===== config.mk =====
export PLATFORM = asap7
export DESIGN_NAME = jzjpcc_execute_muldiv
export DESIGN_NICKNAME = d
export VERILOG_FILES = /design/src/rtl/jzjpcc_execute_muldiv.sv
export SDC_FILE = /design/constraint.sdc
export NUM_CORES = 2
export LEC_CHECK = 0
export ABC_AREA = 1
export BUFFER_PORTS_ARGS = -buffer_cell BUFx2_ASAP7_75t_R
export CORE_ASPECT_RATIO = 0.7
export CORE_MARGIN = 2
export CORE_UTILIZATION = 35
export CORNER = BC
export CTS_BUF_LIST = BUFx16f_ASAP7_75t_R
export CTS_CLUSTER_SIZE = 40
export DETAILED_ROUTE_END_ITERATION = 10
export PLACE_DENSITY = 0.56
export SLEW_MARGIN = 20
export SYNTH_ARGS = -nofsm -noshare
export SYNTH_HDL_FRONTEND = slang
export SYNTH_SLANG_ARGS = --single-unit

===== constraint.sdc =====
# times in ps, capacitances in fF
create_clock -name clock -period 867 [get_ports clock]
set_clock_uncertainty 15 [all_clocks]
set_input_delay 86.7 -clock clock [delete_from_list [all_inputs] [get_ports clock]]
set_output_delay 86.7 -clock clock [all_outputs]
set_load 2 [all_outputs]

===== src/rtl/jzjpcc_execute_muldiv.sv =====
// Execute-stage M-extension unit: ALU pass-through, single-cycle multiply, radix-2 restoring divide.
// Define JZJPCC_DIVIDER_EN to build the divider; without it DIV/DIVU/REM/REMU return 0 on the multiply timing.
//
// state | meaning
// IDLE  | accept ALU ops directly, launch M ops
// DIV   | one restoring division step per cycle, counter counts down to 0
// DONE  | M result ready, memory-stage registers capture it
module jzjpcc_execute_muldiv #(
  parameter int PC_MAX_B = 31,
  parameter int XLEN     = 32
) (
  input  logic                clock,
  input  logic                reset,
  input  logic                flush_execute,
  input  logic                valid_execute,
  input  logic [XLEN-1:0]     operandA_execute,
  input  logic [XLEN-1:0]     operandB_execute,
  input  logic [XLEN-1:0]     aluResult_execute,
  input  logic [PC_MAX_B:2]   currentPC_execute,
  input  logic                mdEnable_execute,
  input  logic [2:0]          mdOperation_execute,
  input  logic [4:0]          rdAddr_execute,
  input  logic                rdWriteEnable_execute,
  output logic                stall_execute,
  output logic                valid_memory,
  output logic [XLEN-1:0]     result_memory,
  output logic [PC_MAX_B:2]   currentPC_memory,
  output logic [4:0]          rdAddr_memory,
  output logic                rdWriteEnable_memory
);

  typedef enum logic [1:0] {IDLE, DIV, DONE} state_t;

  state_t          state, state_next;
  logic            start_md;
  logic            is_div_op;
  logic [XLEN-1:0] md_result;

  assign is_div_op = mdOperation_execute[2];
  assign start_md  = (state == IDLE) & valid_execute & mdEnable_execute & ~flush_execute & ~reset;

  // Sign-extending both operands to 2*XLEN lets one unsigned multiplier serve all signedness combinations.
  logic            mul_a_signed, mul_b_signed;
  logic [2*XLEN-1:0] mul_a_wide, mul_b_wide, mul_product;
  logic [XLEN-1:0] mul_result;

  assign mul_a_signed = (mdOperation_execute[1:0] != 2'b11);
  assign mul_b_signed = ~mdOperation_execute[1];
  assign mul_a_wide   = {{XLEN{mul_a_signed & operandA_execute[XLEN-1]}}, operandA_execute};
  assign mul_b_wide   = {{XLEN{mul_b_signed & operandB_execute[XLEN-1]}}, operandB_execute};
  assign mul_product  = mul_a_wide * mul_b_wide;
  assign mul_result   = (mdOperation_execute[1:0] == 2'b00) ? mul_product[XLEN-1:0]
                                                            : mul_product[2*XLEN-1:XLEN];

`ifdef JZJPCC_DIVIDER_EN
  localparam int CNT_W = $clog2(XLEN);

  logic [CNT_W-1:0] div_count;
  logic [XLEN-1:0]  div_quo, div_rem, div_dsr;
  logic             div_signed, a_neg, b_neg, div_by_zero, div_ovf;
  logic [XLEN-1:0]  a_mag, b_mag;
  logic [XLEN:0]    div_shift, div_diff;
  logic [XLEN-1:0]  quo_step, rem_step, quo_final, rem_final;
  logic [XLEN-1:0]  div_result, div_special;

  assign div_signed  = ~mdOperation_execute[0];
  assign a_neg       = div_signed & operandA_execute[XLEN-1];
  assign b_neg       = div_signed & operandB_execute[XLEN-1];
  assign a_mag       = a_neg ? -operandA_execute : operandA_execute;
  assign b_mag       = b_neg ? -operandB_execute : operandB_execute;
  assign div_by_zero = (operandB_execute == '0);
  assign div_ovf     = div_signed & (operandA_execute == {1'b1, {(XLEN-1){1'b0}}})
                       & (&operandB_execute);

  // Operands are held stable while stalled, so sign fix-up can use the live inputs.
  assign div_shift  = {div_rem, div_quo[XLEN-1]};
  assign div_diff   = div_shift - {1'b0, div_dsr};
  assign quo_step   = {div_quo[XLEN-2:0], ~div_diff[XLEN]};
  assign rem_step   = div_diff[XLEN] ? div_shift[XLEN-1:0] : div_diff[XLEN-1:0];
  assign quo_final  = (a_neg ^ b_neg) ? -quo_step : quo_step;
  assign rem_final  = a_neg ? -rem_step : rem_step;
  assign div_result = mdOperation_execute[1] ? rem_final : quo_final;

  always_comb begin
    div_special = '0;
    if (div_by_zero) div_special = mdOperation_execute[1] ? operandA_execute : '1;
    else             div_special = mdOperation_execute[1] ? '0 : operandA_execute;
  end
`endif

  always_comb begin
    state_next    = state;
    stall_execute = 1'b0;
    case (state)
      IDLE: begin
        if (start_md) begin
          stall_execute = 1'b1;
`ifdef JZJPCC_DIVIDER_EN
          if (is_div_op & ~div_by_zero & ~div_ovf) state_next = DIV;
          else                                     state_next = DONE;
`else
          state_next = DONE;
`endif
        end
      end
`ifdef JZJPCC_DIVIDER_EN
      DIV: begin
        stall_execute = 1'b1;
        if (div_count == '0) state_next = DONE;
      end
`endif
      DONE:    state_next = IDLE;
      default: state_next = IDLE;
    endcase
    if (flush_execute) state_next = IDLE;
  end

  always_ff @(posedge clock) begin
    if (reset) state <= IDLE;
    else       state <= state_next;
  end

  always_ff @(posedge clock) begin
    if (reset) begin
      md_result <= '0;
`ifdef JZJPCC_DIVIDER_EN
      div_count <= '0;
      div_quo   <= '0;
      div_rem   <= '0;
      div_dsr   <= '0;
`endif
    end else begin
      case (state)
        IDLE: begin
          if (start_md) begin
`ifdef JZJPCC_DIVIDER_EN
            if (!is_div_op) begin
              md_result <= mul_result;
            end else if (div_by_zero | div_ovf) begin
              md_result <= div_special;
            end else begin
              div_quo   <= a_mag;
              div_rem   <= '0;
              div_dsr   <= b_mag;
              div_count <= CNT_W'(XLEN - 1);
            end
`else
            md_result <= is_div_op ? '0 : mul_result;
`endif
          end
        end
`ifdef JZJPCC_DIVIDER_EN
        DIV: begin
          div_quo   <= quo_step;
          div_rem   <= rem_step;
          div_count <= div_count - CNT_W'(1);
          if (div_count == '0) md_result <= div_result;
        end
`endif
        default: ;
      endcase
    end
  end

  // Memory-stage register: flush beats completion, stall cycles leave a bubble.
  always_ff @(posedge clock) begin
    if (reset) begin
      valid_memory         <= 1'b0;
      result_memory        <= '0;
      currentPC_memory     <= '0;
      rdAddr_memory        <= '0;
      rdWriteEnable_memory <= 1'b0;
    end else if (flush_execute) begin
      valid_memory <= 1'b0;
    end else begin
      case (state)
        IDLE: begin
          if (valid_execute & ~mdEnable_execute) begin
            valid_memory         <= 1'b1;
            result_memory        <= aluResult_execute;
            currentPC_memory     <= currentPC_execute;
            rdAddr_memory        <= rdAddr_execute;
            rdWriteEnable_memory <= rdWriteEnable_execute;
          end else begin
            valid_memory <= 1'b0;
          end
        end
        DONE: begin
          valid_memory         <= 1'b1;
          result_memory        <= md_result;
          currentPC_memory     <= currentPC_execute;
          rdAddr_memory        <= rdAddr_execute;
          rdWriteEnable_memory <= rdWriteEnable_execute;
        end
        default: valid_memory <= 1'b0;
      endcase
    end
  end

endmodule


==> impl_summary.md <==
Run status
The run finished with clean final reports.

Run
The tool flagged a number of max-cap violations equal to 0.

Clock tree
The level count of the clock H-tree is 3. TritonCTS built the clock tree. In this run, CTS created clock tree buffers numbering 9. The cell sitting at the root of the clock tree is a BUFx16f_ASAP7_75t_R. The insertion delay to the later sink of the worst-skew pair is 41 ps. The buffer levels on the longest clock path is 2. The total of hold buffers inserted after clock tree synthesis is 0. CTS saw 102 sinks.

The CTS clock-pin slew for the worst setup and hold paths is 11 ps.

Drt
After detailed routing, the average wire length per cell comes to 2.34 um. The number of violations reported at the end of detailed-routing iteration 0 is 1,184. The count of nets left with antenna violations once routing finished came out at 0. Summed over all layers, the routed wires come to 15,300 um. Using the TritonRoute via totals, the vias-per-cell ratio works out to 6.62. Across all layers, the routed design uses 43.1k vias. The number of optimization iterations in the first detailed-route pass is 5. After detailed routing, the number of remaining DRC violations is 0.

STA
The timing-limited maximum frequency is 1190 MHz. The final critical path takes up 96.6% of the cycle. Setup repair after global routing left no endpoint under its margin. Setup violations remaining at the end of the flow were counted as 0.

The number of max-slew violations in the final report is 0. The clock period could shrink to 837 ps. The transition time at the pin with the least slew margin is 158 ps.

The worst slew margin relative to its limit is 50.5%. Setup total negative slack on the finished layout was measured at 0 ps. Across all hold checks on the routed design, the worst slack comes to 31.1 ps. The final hold violation count is 0.

Final layout
The final standard cell count with taps included and fillers excluded is 6,514. The fraction of final layout cells sized beyond drive strength 1 is 34.3%. The repair_antennas step left the layout with diodes totalling 0. The count of nets after finishing is 7,288. After filler insertion, the fill cell instance count of the layout stands at 9,038. Relative to the synthesized area, the layout overhead comes to 3.64%.

Setup path
The arrival time reported for the critical path endpoint is 848 ps. The cell repeated most along the worst path is FAx1_ASAP7_75t_R. The required arrival time at the worst endpoint is 878 ps.

The sort of element at the end of the critical path is a register. The critical path in this run is classified as primary input to register. The number of buffer and inverter stages on the critical path is 7. In this design, the stage delay of the slowest critical-path cell is 57 ps. The cell count of the worst reg-to-reg path is 8.

The instance count on the critical path is 30. The highest-delay cell along the critical path is FAx1_ASAP7_75t_R. In this run the worst path has a maximum fanout of 29. The worst setup path is launched from a primary input.

The critical path's top delay family is adder cells. The reg2reg setup slack is 437 ps.

Die
In this run the horizontal extent of the chip is 54.3 um. The total die area is 2130 um^2. The starting utilization of the core area is 35.4%. The floorplan has 129 rows. 210 I/O pins were placed. The floorplan step set the die height to 39.2 um.

The region available for standard cell placement spans 1750 um^2.

Global route
The final global-route overflow total is 0. Global routing used 3.45% of the available M4 tracks. The M2 layer usage reported by global route is 24.4%. In the global route stage, overall resource usage came out at 8.73%.

The global-route layer with the greatest usage is M2. The wire length of the first global-routing pass is 23,700 um. The maximum number of pins on one net before global-route repair is 71.

The number of global-route vias before repair is 40.5k. The M3 usage in global routing is 14.2%.

Placed design
The congestion estimate from routability-driven global placement came to 0.591. Including well taps, the total number of placed cells is 6,497. The detailed placer's ending HPWL is 13,500 um. The count of input and output buffers is 209.

Logic synthesis
The number of nets handed over by synthesis was 7,213. The synthesized design contains 102 register bits. The share of the yosys chip area belonging to registers is 4.80%.

The post-synth design cell area is 620 um^2. For this run, the number of Yosys warnings is 1. In this run the mean area of a mapped cell was 0.103 um^2.

The instance count of the mapped netlist is 6,045. The number of distinct library cell variants in the gate-level netlist after synthesis is 47.

Min path
The cell depth of the worst hold path is 2. The worst hold path belongs to the class register to register.
==> synthesized netlist by cell type, drive strengths merged <==
| library cell | n | area [um^2] |
|---|---|---|
| NOR3 | 9 | 1.44 |
| MAJ | 14 | 1.84 |
| AO22 | 2 | 0.262 |
| OAI22 | 5 | 0.729 |
| XNOR2 | 39 | 6.27 |
| NAND2 | 164 | 14.9 |
| OR2 | 27 | 2.36 |
| XOR2 | 324 | 52.0 |
| BUF | 271 | 20.8 |
| OA21 | 170 | 17.4 |
| OA22 | 1 | 0.146 |
| OAI21 | 75 | 8.75 |
| AOI211 | 1 | 0.175 |
| INV | 2012 | 88.3 |
| NAND3 | 19 | 3.18 |
| NOR2 | 227 | 20.1 |
| AND4 | 1 | 0.102 |
| AOI21 | 80 | 9.33 |
| AO221 | 11 | 1.60 |
| OR4 | 3 | 0.306 |
| AO32 | 48 | 5.60 |
| OA211 | 3 | 0.350 |
| AOI221 | 3 | 0.612 |
| AOI22 | 2 | 0.292 |
| AND3 | 56 | 4.91 |
| AND5 | 2 | 0.233 |
| AND2 | 1141 | 100 |
| AO21 | 204 | 17.9 |
| FA | 1028 | 210 |
| DFFHQN | 102 | 29.7 |
| AO31 | 1 | 0.233 |
==> cells in the final DEF, fill, tap and decap left out, types with 101 or more instances in the layout <==
cell type,instances
NOR2x1_ASAP7_75t_R,221
AO21x1_ASAP7_75t_R,201
INVx1_ASAP7_75t_R,1998
NAND2x1_ASAP7_75t_R,154
BUFx2_ASAP7_75t_R,209
FAx1_ASAP7_75t_R,1028
OA21x2_ASAP7_75t_R,170
DFFHQNx1_ASAP7_75t_R,101
AND2x2_ASAP7_75t_R,1135
XOR2x2_ASAP7_75t_R,320
==> worst reg2reg max path: stages, from the launching register on <==
cell	delay, ps
DFFHQNx2_ASAP7_75t_R	69
BUFx3_ASAP7_75t_R	56
OAI21x1_ASAP7_75t_R	20
NAND2x1_ASAP7_75t_R	8
BUFx3_ASAP7_75t_R	51
INVx1_ASAP7_75t_R	83
BUFx3_ASAP7_75t_R	48
OA21x2_ASAP7_75t_R	57
OA21x2_ASAP7_75t_R	16
==> path summary, 6_finish.rpt <==
path	start	to
max reg2reg	state[1]	result_memory[11]
min	currentPC_memory[16]	currentPC_memory[16]
min reg2reg	currentPC_memory[16]	currentPC_memory[16]
max	operandB_execute[25]	md_result[31]
==> per-layer routing <==
metal	vias up	wire length (um)
M1	14800	-
M2	25300	6650
M3	2895	6070
M4	125	2220
M5	4	314
M6	2	0
M7	-	0
==> state kept, by name (all words and copies together), names as in the netlist <==
name                  cells
md_result                32
result_memory            32
currentPC_memory         30
rdAddr_memory             5
rdWriteEnable_memory      1
state                     1
valid_memory              1
==> timing repair <==
| item | CTS | global route |
|---|---|---|
| gates resized for setup | 0 | 0 |
| setup buffers | 0 | 1 |
| endpoints found under the setup margin | 0 | 1 |
==> through the flow <==
step	cell area, um^2	worst slack, ps	utilization [%]
after floorplan	620	20.4	-
after global placement	638	-44.4	36.5
after detailed placement	638	-35.4	36.5
after CTS	642	4.07	36.7
after global routing	642	3.68	36.7
final	642	29.9	36.7
==> logic make-up (layout without fill, tap and decap cells) <==
family	after synthesis	after routing	share of synthesized area, %
flops	102	102	4.80
fa+ha+maj	1042	1042	34.1
compound gates	606	606	10.2
xor+xnor	363	363	9.40
simple gates	1649	1649	23.8
buf+inv	2283	2363	17.6
==> final cells by class <==
class / instances / area, um^2 / area share, %
Multi-Input combinational cell: 3660 / 481 / 74.9
Inverter: 2012 / 88.3 / 13.7
Sequential cell: 102 / 29.8 / 4.63
Timing Repair Buffer: 335 / 27.8 / 4.33
Tap cell: 389 / 11.3 / 1.77
Clock buffer: 10 / 3.21 / 0.499
Clock inverter: 6 / 0.889 / 0.138
Power is left out: the tool's default activity adds up to more than one toggle a clock period on the data nets, which glitch-free logic cannot reach.
